--- src/rtl/nbit_shift_pkg.sv ---
// nbit_shift_pkg: op and state encodings shared by the sequential shifter
package nbit_shift_pkg;

    typedef enum logic [2:0] {
        OP_ROR = 3'b000,
        OP_ROL = 3'b001,
        OP_SRL = 3'b010,
        OP_SLL = 3'b011,
        OP_SRA = 3'b100
    } op_e;

    typedef enum logic [1:0] {
        ST_IDLE = 2'd0,
        ST_RUN  = 2'd1,
        ST_DONE = 2'd2
    } state_e;

endpackage

--- src/rtl/nbit_step_shift.sv ---
// nbit_step_shift: moves data by k positions (k <= STEP) and reports the last bit moved out
module nbit_step_shift
    import nbit_shift_pkg::*;
#(
    parameter int WIDTH = 32,
    parameter int STEP  = 1,
    parameter int SHW   = $clog2(WIDTH)
) (
    input  logic [WIDTH-1:0] data,
    input  logic [SHW-1:0]   k,
    input  logic [2:0]       op,
    output logic [WIDTH-1:0] res,
    output logic             bit_out
);

    logic [WIDTH-1:0] rr, rl;
    logic [SHW-1:0]   lo, hi;

    assign rr = (data >> k) | (data << (WIDTH - int'(k)));
    assign rl = (data << k) | (data >> (WIDTH - int'(k)));
    assign lo = k - SHW'(1);
    assign hi = ~k + SHW'(1);

    assign res = (op == OP_ROR) ? rr :
                 (op == OP_ROL) ? rl :
                 (op == OP_SRL) ? data >> k :
                 (op == OP_SLL) ? data << k :
                 (op == OP_SRA) ? WIDTH'($signed(data) >>> k) : data;

    // left-moving ops lose bits from the MSB end, the rest from the LSB end
    assign bit_out = (k == '0) ? 1'b0 :
                     (op == OP_ROL || op == OP_SLL) ? data[hi] : data[lo];

endmodule

--- src/rtl/nbit_seq_shifter.sv ---
// nbit_seq_shifter: multi-cycle rotate/shift unit moving up to STEP bits per clock
module nbit_seq_shifter
    import nbit_shift_pkg::*;
#(
    parameter int WIDTH = 32,
    parameter int SHW   = $clog2(WIDTH),
    parameter int STEP  = 1
) (
    input  logic             clk,
    input  logic             rst_n,
    input  logic             in_valid,
    output logic             in_ready,
    input  logic [WIDTH-1:0] in_data,
    input  logic [SHW-1:0]   in_amt,
    input  logic [2:0]       in_op,
    output logic             out_valid,
    input  logic             out_ready,
    output logic [WIDTH-1:0] out_data,
    output logic             out_carry,
    output logic             out_err
);

    localparam logic [SHW-1:0] STEP_A = SHW'(STEP);

    state_e           state, nxt;
    logic [WIDTH-1:0] data_q, step_res;
    logic [SHW-1:0]   rem, k;
    logic [2:0]       op_q;
    logic             carry_q, err_q, step_bit, reserved;

    assign reserved = in_op > OP_SRA;
    assign k        = (rem < STEP_A) ? rem : STEP_A;

    nbit_step_shift #(.WIDTH(WIDTH), .STEP(STEP), .SHW(SHW)) u_step (
        .data   (data_q),
        .k      (k),
        .op     (op_q),
        .res    (step_res),
        .bit_out(step_bit)
    );

    always_ff @(posedge clk or negedge rst_n) begin
        if (!rst_n)
            state <= ST_IDLE;
        else
            state <= nxt;
    end

    always_comb begin
        nxt = state;
        case (state)
            ST_IDLE: nxt = !in_valid ? ST_IDLE : (in_amt == '0 || reserved) ? ST_DONE : ST_RUN;
            ST_RUN:  nxt = (rem == k) ? ST_DONE : ST_RUN;
            ST_DONE: nxt = out_ready ? ST_IDLE : ST_DONE;
            default: nxt = ST_IDLE;
        endcase
    end

    always_comb begin
        in_ready  = state == ST_IDLE;
        out_valid = state == ST_DONE;
    end

    always_ff @(posedge clk or negedge rst_n) begin
        if (!rst_n) begin
            data_q  <= '0;
            rem     <= '0;
            op_q    <= '0;
            carry_q <= 1'b0;
            err_q   <= 1'b0;
        end else if (state == ST_IDLE && in_valid) begin
            data_q  <= in_data;
            rem     <= in_amt;
            op_q    <= in_op;
            carry_q <= 1'b0;
            err_q   <= reserved;
        end else if (state == ST_RUN) begin
            data_q  <= step_res;
            carry_q <= step_bit;
            rem     <= rem - k;
        end
    end

    assign out_data  = data_q;
    assign out_carry = carry_q;
    assign out_err   = err_q;

endmodule
--- config.mk ---
export PLATFORM = ihp-sg13g2
export DESIGN_NAME = nbit_seq_shifter
export DESIGN_NICKNAME = d
export VERILOG_FILES = /design/src/rtl/nbit_shift_pkg.sv /design/src/rtl/nbit_step_shift.sv /design/src/rtl/nbit_seq_shifter.sv
export SDC_FILE = /design/constraint.sdc
export NUM_CORES = 1
export LEC_CHECK = 0
export CELL_PAD_IN_SITES_DETAIL_PLACEMENT = 1
export CELL_PAD_IN_SITES_GLOBAL_PLACEMENT = 2
export CORE_MARGIN = 24
export CORE_UTILIZATION = 41
export CTS_BUF_LIST = sg13g2_buf_4
export DETAILED_ROUTE_END_ITERATION = 10
export DONT_BUFFER_PORTS = 1
export GPL_TIMING_DRIVEN = 0
export PLACE_DENSITY_LB_ADDON = 0.3
export SLEW_MARGIN = 15
export SYNTH_ARGS = -nofsm -noshare
export SYNTH_HDL_FRONTEND = slang
export SYNTH_SLANG_ARGS = --single-unit
--- constraint.sdc ---
create_clock -name clk -period 1.4 [get_ports clk]
set_input_delay 0.35 -clock clk [delete_from_list [all_inputs] [get_ports clk]]
set_output_delay 0.35 -clock clk [all_outputs]
set_load 0.03 [all_outputs]
--- ihp-sg13g2_excerpts/config.mk ---
# From ihp-sg13g2/config.mk (excerpt)
# The design's config.mk overrides what is set with ?=.
export DONT_USE_CELLS += \
sg13g2_lgcp_1 \
sg13g2_sighold \
sg13g2_slgcp_1 \
sg13g2_dfrbp_2
export CORE_MARGIN ?= 17.5
export PLACE_DENSITY ?= 0.65
export MIN_ROUTING_LAYER    ?= Metal2
export MAX_ROUTING_LAYER    ?= Metal5
--- ihp-sg13g2_excerpts/tech.lef ---
# From ihp-sg13g2/lef/sg13g2_tech.lef (excerpt)
LAYER Metal2
  TYPE ROUTING ;
  DIRECTION VERTICAL ;
  PITCH 0.48 ;
  WIDTH 0.20 ;
END Metal2
LAYER Metal3
  TYPE ROUTING ;
  DIRECTION HORIZONTAL ;
  PITCH 0.42 ;
  WIDTH 0.20 ;
END Metal3
LAYER Metal4
  TYPE ROUTING ;
  DIRECTION VERTICAL ;
  PITCH 0.48 ;
  WIDTH 0.20 ;
END Metal4
LAYER Metal5
  TYPE ROUTING ;
  DIRECTION HORIZONTAL ;
  PITCH 0.42 ;
  WIDTH 0.20 ;
END Metal5
# From ihp-sg13g2/lef/sg13g2_stdcell.lef (excerpt)
SITE CoreSite
  CLASS CORE ;
  SIZE 0.48 BY 3.78 ;
END CoreSite
--- ihp-sg13g2_excerpts/setRC.tcl ---
# From ihp-sg13g2/setRC.tcl (excerpt)
# kohm/um and pF/um, for estimates until the routed wires are extracted.
set_layer_rc -layer Metal2 -resistance 2.53519E-03 -capacitance 1.69121E-04
set_layer_rc -layer Metal3 -resistance 1.54329E-03 -capacitance 1.82832E-04
set_layer_rc -layer Metal4 -resistance 6.31424E-04 -capacitance 1.66454E-04
set_layer_rc -layer Metal5 -resistance 6.84051E-04 -capacitance 8.57431E-05
set_wire_rc -signal -resistance 2.07259E-03 -capacitance 1.73072E-04
set_wire_rc -clock -resistance 2.48603E-03 -capacitance 1.44812E-04
--- ihp-sg13g2_excerpts/cells.lib ---
/* Excerpt of the cell library that the flow read, with its values unchanged. It holds, for a
   selection of cell families, the type with the most total area after synthesis of run 1. Some
   cells of the worst setup path after layout of run 1 are included. Some of that path's arcs have
   their delay table, in full. Where several tables fit an arc's edges, the slowest sets its delay;
   tables that set no delay on this path are left out. The other tables are samples, cut to their
   first index points. Everything else is left out. */
/* ihp-sg13g2/lib/sg13g2_stdcell_typ_1p20V_25C.lib */
library (sg13g2_stdcell_typ_1p20V_25C) {
  delay_model : table_lookup;
  capacitive_load_unit (1,pf);
  leakage_power_unit : "1pW";
  time_unit : "1ns";
  voltage_unit : "1V";
  nom_temperature : 25;
  nom_voltage : 1.2;
  operating_conditions (sg13g2_stdcell_typ_1p20V_25C) {
    process : 1;
    temperature : 25;
    voltage : 1.2;
  }
  power_lut_template (POWER_7x7ds1) {
    variable_1 : input_transition_time;
    variable_2 : total_output_net_capacitance;
  }
  lu_table_template (TIMING_DELAY_7x7ds1) {
    variable_1 : input_net_transition;
    variable_2 : total_output_net_capacitance;
  }
  power_lut_template (passive_POWER_7x1ds1) {
    variable_1 : input_transition_time;
  }
  cell (sg13g2_a221oi_1) {
    area : 14.5152;
    pin (Y) {
      direction : "output";
      function : "!((A1*A2)+(B1*B2)+C1)";
      timing () {
        related_pin : "A1";
        timing_sense : negative_unate;
        timing_type : combinational;
        when : "(A2 * !B1 * !B2 * !C1)";
        cell_fall (TIMING_DELAY_7x7ds1) {
          index_1 ("0.0186, 0.0966, 0.174, 0.3294, 0.6408, 1.263, 2.5074");
          index_2 ("0.001, 0.0234, 0.039, 0.0648, 0.108, 0.18, 0.3");
          values ( \
            "0.0513112, 0.151401, 0.216943, 0.323935, 0.502083, 0.797444, 1.28912", \
            "0.0874307, 0.193523, 0.25923, 0.36619, 0.54412, 0.839857, 1.33134", \
            "0.111719, 0.232021, 0.300224, 0.408135, 0.586031, 0.881494, 1.37388", \
            "0.147314, 0.294523, 0.372509, 0.488092, 0.669152, 0.964636, 1.45568", \
            "0.197578, 0.389442, 0.485829, 0.623048, 0.824796, 1.13196, 1.62447", \
            "0.264848, 0.524419, 0.650969, 0.827479, 1.07415, 1.42764, 1.95458", \
            "0.351872, 0.70733, 0.880998, 1.11602, 1.44133, 1.88687, 2.51316" \
          );
        }
      }
    }
    pin (A1) {
      direction : "input";
      capacitance : 0.00296655;
    }
    pin (A2) {
      direction : "input";
      capacitance : 0.00300247;
    }
    pin (B1) {
      direction : "input";
      capacitance : 0.00292453;
    }
    pin (B2) {
      direction : "input";
      capacitance : 0.00302059;
    }
    pin (C1) {
      direction : "input";
      capacitance : 0.0028559;
    }
  }
  cell (sg13g2_a22oi_1) {
    area : 10.8486;
    cell_leakage_power : 138.865;
    pin (Y) {
      direction : "output";
      function : "!((A1*A2)+(B1*B2))";
    }
    pin (A1) {
      direction : "input";
      capacitance : 0.00310361;
    }
    pin (A2) {
      direction : "input";
      capacitance : 0.00309569;
    }
    pin (B1) {
      direction : "input";
      capacitance : 0.00303787;
    }
    pin (B2) {
      direction : "input";
      capacitance : 0.00301539;
    }
  }
  cell (sg13g2_buf_2) {
    area : 9.072;
    pin (X) {
      direction : "output";
      function : "A";
      timing () {
        related_pin : "A";
        timing_sense : positive_unate;
        timing_type : combinational;
        cell_fall (TIMING_DELAY_7x7ds1) {
          index_1 ("0.0186, 0.0966, 0.174, 0.3294, 0.6408, 1.263, 2.5074");
          index_2 ("0.001, 0.0468, 0.078, 0.1296, 0.216, 0.36, 0.6");
          values ( \
            "0.0610477, 0.122568, 0.157706, 0.215185, 0.311077, 0.470558, 0.736255", \
            "0.0973287, 0.160149, 0.195372, 0.252816, 0.348678, 0.508213, 0.773823", \
            "0.121182, 0.185907, 0.221283, 0.278717, 0.374545, 0.533945, 0.799671", \
            "0.154834, 0.224317, 0.259635, 0.317004, 0.4127, 0.572011, 0.837483", \
            "0.200369, 0.278554, 0.314848, 0.371552, 0.466412, 0.625818, 0.890958", \
            "0.25536, 0.348347, 0.386094, 0.442896, 0.537948, 0.696205, 0.961124", \
            "0.323575, 0.436744, 0.478766, 0.539276, 0.635419, 0.794093, 1.05872" \
          );
        }
      }
    }
    pin (A) {
      direction : "input";
      capacitance : 0.00261926;
    }
  }
  cell (sg13g2_dfrbpq_1) {
    area : 48.9888;
    cell_leakage_power : 510.516;
    pin (Q) {
      direction : "output";
      function : "IQ";
    }
    pin (CLK) {
      direction : "input";
      capacitance : 0.00276968;
      internal_power () {
        rise_power (passive_POWER_7x1ds1) {
          index_1 ("0.0186, 0.0966, 0.174");
          values ( \
            "0.0110468, 0.0106605, 0.0106869" \
          );
        }
      }
    }
    pin (D) {
      direction : "input";
      capacitance : 0.00141962;
    }
    pin (RESET_B) {
      direction : "input";
      capacitance : 0.00508666;
    }
    ff (IQ,IQN) {
      clear : "RESET_B'";
      clocked_on : "CLK";
      next_state : "D";
    }
  }
  cell (sg13g2_mux2_1) {
    area : 18.144;
    cell_leakage_power : 246.339;
    pin (X) {
      direction : "output";
      function : "(!S*A0)+(S*A1)";
      internal_power () {
        related_pin : "S";
        rise_power (POWER_7x7ds1) {
          index_1 ("0.0186, 0.0966");
          index_2 ("0.001, 0.0234");
          values ( \
            "0.00907677, 0.00945737", \
            "0.00898543, 0.00934673" \
          );
        }
      }
    }
    pin (A0) {
      direction : "input";
      capacitance : 0.00278055;
    }
    pin (A1) {
      direction : "input";
      capacitance : 0.00288461;
    }
    pin (S) {
      direction : "input";
      capacitance : 0.00505031;
    }
  }
  cell (sg13g2_o21ai_1) {
    area : 9.072;
    cell_leakage_power : 126.64;
    pin (Y) {
      direction : "output";
      function : "!((A1+A2)*B1)";
      timing () {
        related_pin : "A2";
        timing_sense : negative_unate;
        timing_type : combinational;
        cell_rise (TIMING_DELAY_7x7ds1) {
          index_1 ("0.0186, 0.0966, 0.174, 0.3294, 0.6408, 1.263, 2.5074");
          index_2 ("0.001, 0.0234, 0.039, 0.0648, 0.108, 0.18, 0.3");
          values ( \
            "0.0584838, 0.216364, 0.323736, 0.501108, 0.797254, 1.29094, 2.11355", \
            "0.0878974, 0.251992, 0.359716, 0.537206, 0.834034, 1.32767, 2.1505", \
            "0.108542, 0.286795, 0.394957, 0.572486, 0.869307, 1.3633, 2.186", \
            "0.138326, 0.351492, 0.466028, 0.646014, 0.942668, 1.43697, 2.25916", \
            "0.182284, 0.454787, 0.590403, 0.787454, 1.09313, 1.58775, 2.4096", \
            "0.246029, 0.602823, 0.773941, 1.01491, 1.36082, 1.8818, 2.7062", \
            "0.341258, 0.812032, 1.03885, 1.34698, 1.78162, 2.39048, 3.28783" \
          );
        }
      }
    }
    pin (A1) {
      direction : "input";
      capacitance : 0.00337155;
    }
    pin (A2) {
      direction : "input";
      capacitance : 0.0033406;
    }
    pin (B1) {
      direction : "input";
      capacitance : 0.00320963;
    }
  }
}
# Use of the excerpt's cells after synthesis of run 1
# synth_cells_by_type
cell_type,n,total_area_um2
dfrbpq_1,44,2155.5
mux2_1,36,653.2
o21ai_1,43,390.1
a22oi_1,33,358.0
buf_2,4,36.3
a221oi_1,1,14.5
other types (20),86,709.4
all cells,247,4317.0

# Slew, load and delay along the final worst setup path of run 1
# With extracted wires. A load is pins plus wire; the timer also models wire resistance, so a delay can differ from the table's value at that load.
# layout_path_start
kind,register -> register
launch_clock_arrival_ns,0.2287
# layout_arcs
cell_type,arc,edge_in_out,wire_delay_in_ns,input_transition_ns,fanout,load_pF,arc_delay_ns
dfrbpq_1,CLK to Q,rise to fall,0.0000,0.0462,5,0.0205,0.2152
nor3_2,B to Y,fall to rise,0.0001,0.0704,4,0.0206,0.1697
a221oi_1,A1 to Y,rise to fall,0.0004,0.1627,1,0.0047,0.1276
buf_2,A to X,fall to fall,0.0000,0.0986,5,0.0242,0.1295
or2_1,B to X,fall to fall,0.0003,0.0504,1,0.0040,0.1078
buf_4,A to X,fall to fall,0.0000,0.0307,4,0.0338,0.0909
buf_8,A to X,fall to fall,0.0004,0.0395,3,0.0167,0.0785
buf_2,A to X,fall to fall,0.0001,0.0224,8,0.0427,0.1184
o21ai_1,A2 to Y,fall to rise,0.0002,0.0776,1,0.0043,0.1047
# layout_capture
arrival_ns,1.3724
required_time_ns,1.4963
slack_ns,0.1239

==> impl_metrics.py, run 1 <==
metrics = {
    "run_status": {
        "status": "finished, final reports clean",
    },
    "worst_setup_path": {
        "required_ns": 1.50,
        "startpoint_type": "register",
        "r2r.worst_path.cells": 8,
        "end_kind": "register",
        "criticalPathCategory": "reg2reg",
        "cp_max_fo": 8,
        "arrival_ns": 1.37,
    },
    "timing": {
        "drv_fanout": 0,
        "timing.slew.headroom": 0.872,
        "slew_viol_final": 0,
        "fmax_mhz": 784,
        "final_hold_viol_count": 0,
        "finalSetupViolCount": 0,
        "finalCritPeriodShare": 0.912,
        "fin_worst_hold_slack_ns": 0.220,
        "rsz0062_at_grt": "false",
        "fin_skew_ns": 0.00535,
        "setup_tns_ns": 0,
        "worstMarginPinSlew_ns": 0.320,
        "layout_min_cycle_time_ns": 1.28,
    },
    "global_route": {
        "grt_pass1_vias": 2055,
        "grt_pass1_wl_mm": 15.8,
        "grt_max_degree": 45,
        "grt_usage": 0.0650,
        "antenna_found_initial": 0,
        "grt-ovfl-total": 0,
    },
    "synth": {
        "syn_area_mm2": 0.00432,
        "avgSynthCellArea_um2": 17.5,
        "syn-num-nets": 291,
        "yosysMostFrequentCell": "dfrbpq_1",
        "synth.top_cell.area_share": 0.499,
        "synth_top_cell_by_area": "dfrbpq_1",
        "syn-instance-count": 247,
        "ys_seq_area_frac": 0.499,
        "synth_warnings": 1,
        "synth_common_cells": "dfrbpq_1 (44), o21ai_1 (43), inv_1 (36), mux2_1 (36), a22oi_1 (33)",
        "ys_seq_elements": 44,
        "synth_area_leaders": "dfrbpq_1 (50%), mux2_1 (15%), o21ai_1 (9.0%)",
        "ys_types": 26,
        "synth-main-ff-cell": "dfrbpq_1",
    },
    "floorplanning": {
        "ios": 80,
        "die_height_um": 151,
        "core_mm2": 0.0100,
        "dieWidth_um": 151,
        "die-area_mm2": 0.0227,
        "initial_core_util": 0.430,
        "rows": 26,
        "n_tap_cell": 0,
    },
    "placed_design": {
        "numPortBuffers": 0,
        "place_congestion": 0.488,
        "hpwl_mm": 8.12,
    },
    "routing": {
        "ant_nets": 0,
        "via_per_inst": 6.82,
        "finalWirelength_mm": 10.4,
        "first_pass_iters": 4,
        "drt_iter0_drc": 139,
        "num_vias": 1869,
        "drc": 0,
        "wire_per_inst_um": 38.1,
    },
    "clock_network": {
        "clock_latency_ns": 0.23,
        "cts_max_level": 3,
        "cts_sinks": 44,
        "clk_path_buf_depth": 2,
        "clk_pin_slew_ns": 0.05,
        "cts_tree": "done",
        "root_buffer": "buf_4",
        "cts_buffers": 9,
    },
    "min_path": {
        "worstHoldPathType": "in2async",
    },
    "final_layout": {
        "layout-drive-gt1-share": 0.102,
        "antenna_cells": 0,
        "nets": 316,
        "fillers": 689,
        "layout-area-overhead-vs-synth_pct": 6.18,
    },
    "job": {
        "max_cap_viol_count": 0,
    },
}
## registers in the layout, indices dropped and copies added (netlist names)
signal / flops
state: 2
op_q: 3
out_carry: 1
out_data: 32
rem: 5
out_err: 1
## path summary, 6_finish.rpt
check	from	endpoint	slack, ns
setup / recovery	rem[3]	out_data[9]	0.12
hold / removal	rst_n	out_data[16]	0.22
setup reg to reg	rem[3]	out_data[9]	0.12
hold reg to reg	rem[4]	rem[4]	0.32
max in group asynchronous	rst_n	rem[0]	1.14
min in group clk	in_amt[3]	rem[3]	0.22
## worst max-delay path: stages (launching register included)
cell and delay [ns]:
dfrbpq_1 0.22, nor3_2 0.17, a221oi_1 0.13, buf_2 0.13
or2_1 0.11, buf_4 0.09, buf_8 0.08, buf_2 0.12
o21ai_1 0.10
## cell type report
class                           instances  area (um^2)  area share
Clock buffer                            9          131      0.0285
Timing Repair Buffer                   15          120      0.0261
Sequential cell                        44         2160       0.470
Buffer                                 16          180      0.0392
Inverter                               36          196      0.0427
Clock inverter                          4         21.8     0.00475
Multi-Input combinational cell        150         1780       0.389
## placed cells by master (no fill, tap or decap), types with 2 or more instances in the layout
master / Yosys / routed
dfrbpq_1: 44 / 44
nor2b_1: 4 / 4
a21o_1: 2 / 2
o21ai_1: 43 / 43
buf_2: 4 / 10
nor2_1: 2 / 2
nand3_1: 4 / 4
buf_4: 1 / 10
a22oi_1: 33 / 33
buf_8: 3 / 3
inv_1: 36 / 40
nor2_2: 2 / 2
nand2_1: 6 / 6
or2_1: 2 / 2
mux2_1: 36 / 36
a21oi_1: 6 / 6
buf_1: 9 / 17
or4_1: 2 / 2
## logic make-up after synthesis
| kind of cell | Yosys count | synth area share |
|---|---|---|
| AOI/OAI and AO/OA | 85 | 0.195 |
| buffers and inverters | 53 | 0.0887 |
| DFF | 44 | 0.499 |
| muxes | 36 | 0.151 |
| and+or+nand+nor | 29 | 0.0656 |
## metrics by stage
step	cell area [um^2]	cells	utilization	setup slack [ns]
finish	4580	274	0.456	0.124
global route	4580	274	0.456	0.00517
CTS	4570	273	0.454	0.0114
detailed placement	4410	260	0.439	0.00332
global placement	4320	247	0.430	0.145
floorplan	4320	247	-	0.364
## layer usage
layer,vias up,GRT usage,wire [um]
Metal1,960,-,-
Metal2,894,0.170,5810
Metal3,15,0.0982,4550
Metal4,0,0,86
Metal5,-,0,0
## repair_timing
action / in CTS / in global routing
endpoints found under the hold margin: 0 / 0
hold buffers: 0 / 0
pin swaps: 1 / 2
setup buffers: 0 / 2
gates resized for setup: 1 / 6
setup endpoints to repair: 1 / 33
Power of run 1 is not shown: default switching activity piles up to over one toggle a cycle in this logic, so the estimate is an artifact.
==> inputs of run 2 (changes only) <==
--- a/config.mk
+++ b/config.mk
@@ -7,6 +7,7 @@
 export LEC_CHECK = 0
 export CELL_PAD_IN_SITES_DETAIL_PLACEMENT = 1
 export CELL_PAD_IN_SITES_GLOBAL_PLACEMENT = 2
+export CORE_ASPECT_RATIO = 2
 export CORE_MARGIN = 24
 export CORE_UTILIZATION = 41
 export CTS_BUF_LIST = sg13g2_buf_4
@@ -14,7 +15,6 @@
 export DONT_BUFFER_PORTS = 1
 export GPL_TIMING_DRIVEN = 0
 export PLACE_DENSITY_LB_ADDON = 0.3
-export SLEW_MARGIN = 15
 export SYNTH_ARGS = -nofsm -noshare
 export SYNTH_HDL_FRONTEND = slang
 export SYNTH_SLANG_ARGS = --single-unit
==> impl_metrics.py, run 2 (synthesized netlist as in run 1, its figures left out) <==
metrics = {
    "floorplanning": {
        "initial_core_util": 0.426,
        "n_tap_cell": 0,
        "die-area_mm2": 0.0233,
        "dieWidth_um": 121,
        "rows": 37,
        "core_mm2": 0.0101,
        "ios": 80,
        "die_height_um": 193,
    },
    "routing": {
        "finalWirelength_mm": 10.7,
        "ant_nets": 0,
        "drt_iter0_drc": 119,
        "wire_per_inst_um": 39.5,
        "drc": 0,
        "first_pass_iters": 4,
        "via_per_inst": 6.82,
        "num_vias": 1855,
    },
    "timing": {
        "fin_worst_hold_slack_ns": 0.219,
        "drv_fanout": 0,
        "layout_min_cycle_time_ns": 1.28,
        "fin_ws_ns": 0.117,
        "final_hold_viol_count": 0,
        "slew_viol_final": 0,
        "finalSetupViolCount": 0,
        "fmax_mhz": 779,
        "finalCritPeriodShare": 0.917,
        "worstMarginPinSlew_ns": 0.329,
        "rsz0062_at_grt": "false",
        "setup_tns_ns": 0,
        "timing.slew.headroom": 0.869,
        "fin_skew_ns": 0.00508,
    },
    "final_layout": {
        "antenna_cells": 0,
        "layout-drive-gt1-share": 0.107,
        "nets": 314,
        "final_common_cell": "dfrbpq_1",
        "largest_register_ffs": 32,
        "register_area_mm2": 0.00216,
        "instances_no_fill": 272,
        "fillers": 703,
        "multi_input_area_mm2": 0.00178,
        "mostFrequentLayoutCells": "dfrbpq_1 (44), o21ai_1 (43), inv_1 (40), mux2_1 (36), a22oi_1 (33)",
        "layout-area-overhead-vs-synth_pct": 5.88,
    },
    "job": {
        "max_cap_viol_count": 0,
    },
    "worst_setup_path": {
        "arrival_ns": 1.39,
        "required_ns": 1.51,
        "startpoint_type": "register",
        "path_cells": "nor2b_1, buf_2, buf_1, buf_1, mux2_1, a22oi_1, o21ai_1",
        "critPathMaxStageDelay_ns": 0.24,
        "criticalPathCategory": "reg2reg",
        "cp_max_fo": 8,
        "critPathMostFrequentCell": "buf_1",
        "critPathSlowestCell": "buf_1",
        "end_kind": "register",
    },
    "placed_design": {
        "numPortBuffers": 0,
        "hpwl_mm": 8.61,
        "place_congestion": 0.519,
        "dp_slack_ns": -0.00854,
        "dp.cells": 260,
    },
    "clock_network": {
        "cts_tree": "done",
        "clock_latency_ns": 0.23,
        "clk_pin_slew_ns": 0.05,
        "root_buffer": "buf_4",
        "cts_max_level": 3,
        "cts_setup_buffers": 0,
        "cts_buffers": 9,
        "clk_path_buf_depth": 2,
        "cts-hold-fix-buffers": 0,
        "cts_sinks": 44,
    },
    "global_route": {
        "grt-ovfl-total": 0,
        "grt_max_degree": 45,
        "grt_pass1_wl_mm": 15.8,
        "grt_pass1_vias": 2033,
        "antenna_found_initial": 0,
        "grt_usage": 0.0654,
    },
    "run_status": {
        "status": "finished, final reports clean",
    },
    "min_path": {
        "worstHoldPathType": "in2async",
    },
}
==> run 2: cell count changes in the layout (fill, tap and decap cells not counted) <==
cell,delta
and2_2,-1
buf_1,-4
and2_1,+1
buf_2,+2
==> run 2: routing by layer <==
layer	GRT usage	wire length (um)	vias up
Metal2	0.182	6460	877
Metal4	0	84	0
Metal3	0.0904	4190	18
Metal1	-	-	960
Metal5	0	0	-
==> run 2: critical path, delay by kind of cell, from the launching register on <==
family                 cells  cell delay [ns]
buffers and inverters      3             0.48
and+or+nand+nor            1             0.11
DFF                        1             0.21
muxes                      1             0.22
AOI/OAI and AO/OA          2             0.14
==> run 2: worst paths after layout <==
kind,from,end,slack (ns),depth (start not counted)
hold reg to reg,rem[4],rem[4],0.32,2
min in group clk,in_amt[3],rem[3],0.22,2
max in group asynchronous,rst_n,out_data[13],1.13,0
hold / removal,rst_n,out_data[16],0.22,0
setup / recovery,op_q[0],out_data[19],0.12,7
setup reg to reg,op_q[0],out_data[19],0.12,7
==> run 2: stage by stage <==
| stage | util | instance area (um^2) |
|---|---|---|
| global route | 0.451 | 4570 |
| global placement | 0.426 | 4320 |
| finish | 0.451 | 4570 |
| CTS | 0.451 | 4570 |
| detailed placement | 0.435 | 4410 |
| floorplan | - | 4320 |
==> run 2: area by class of cell <==
type	instances	share of cell area
clock buffers	9	0.0286
inverters	36	0.0429
repair buffers	13	0.0238
flip-flops and latches	44	0.471
multi-input cells	150	0.389
plain buffers	16	0.0393
clock inverters	4	0.00476
==> run 2: timing repair <==
item,in CTS,in global routing
setup endpoints to repair,24,30
hold endpoints to repair,0,0
gates resized for setup,3,5
pin swaps,1,1
Power of run 2 is left out for the same reason.
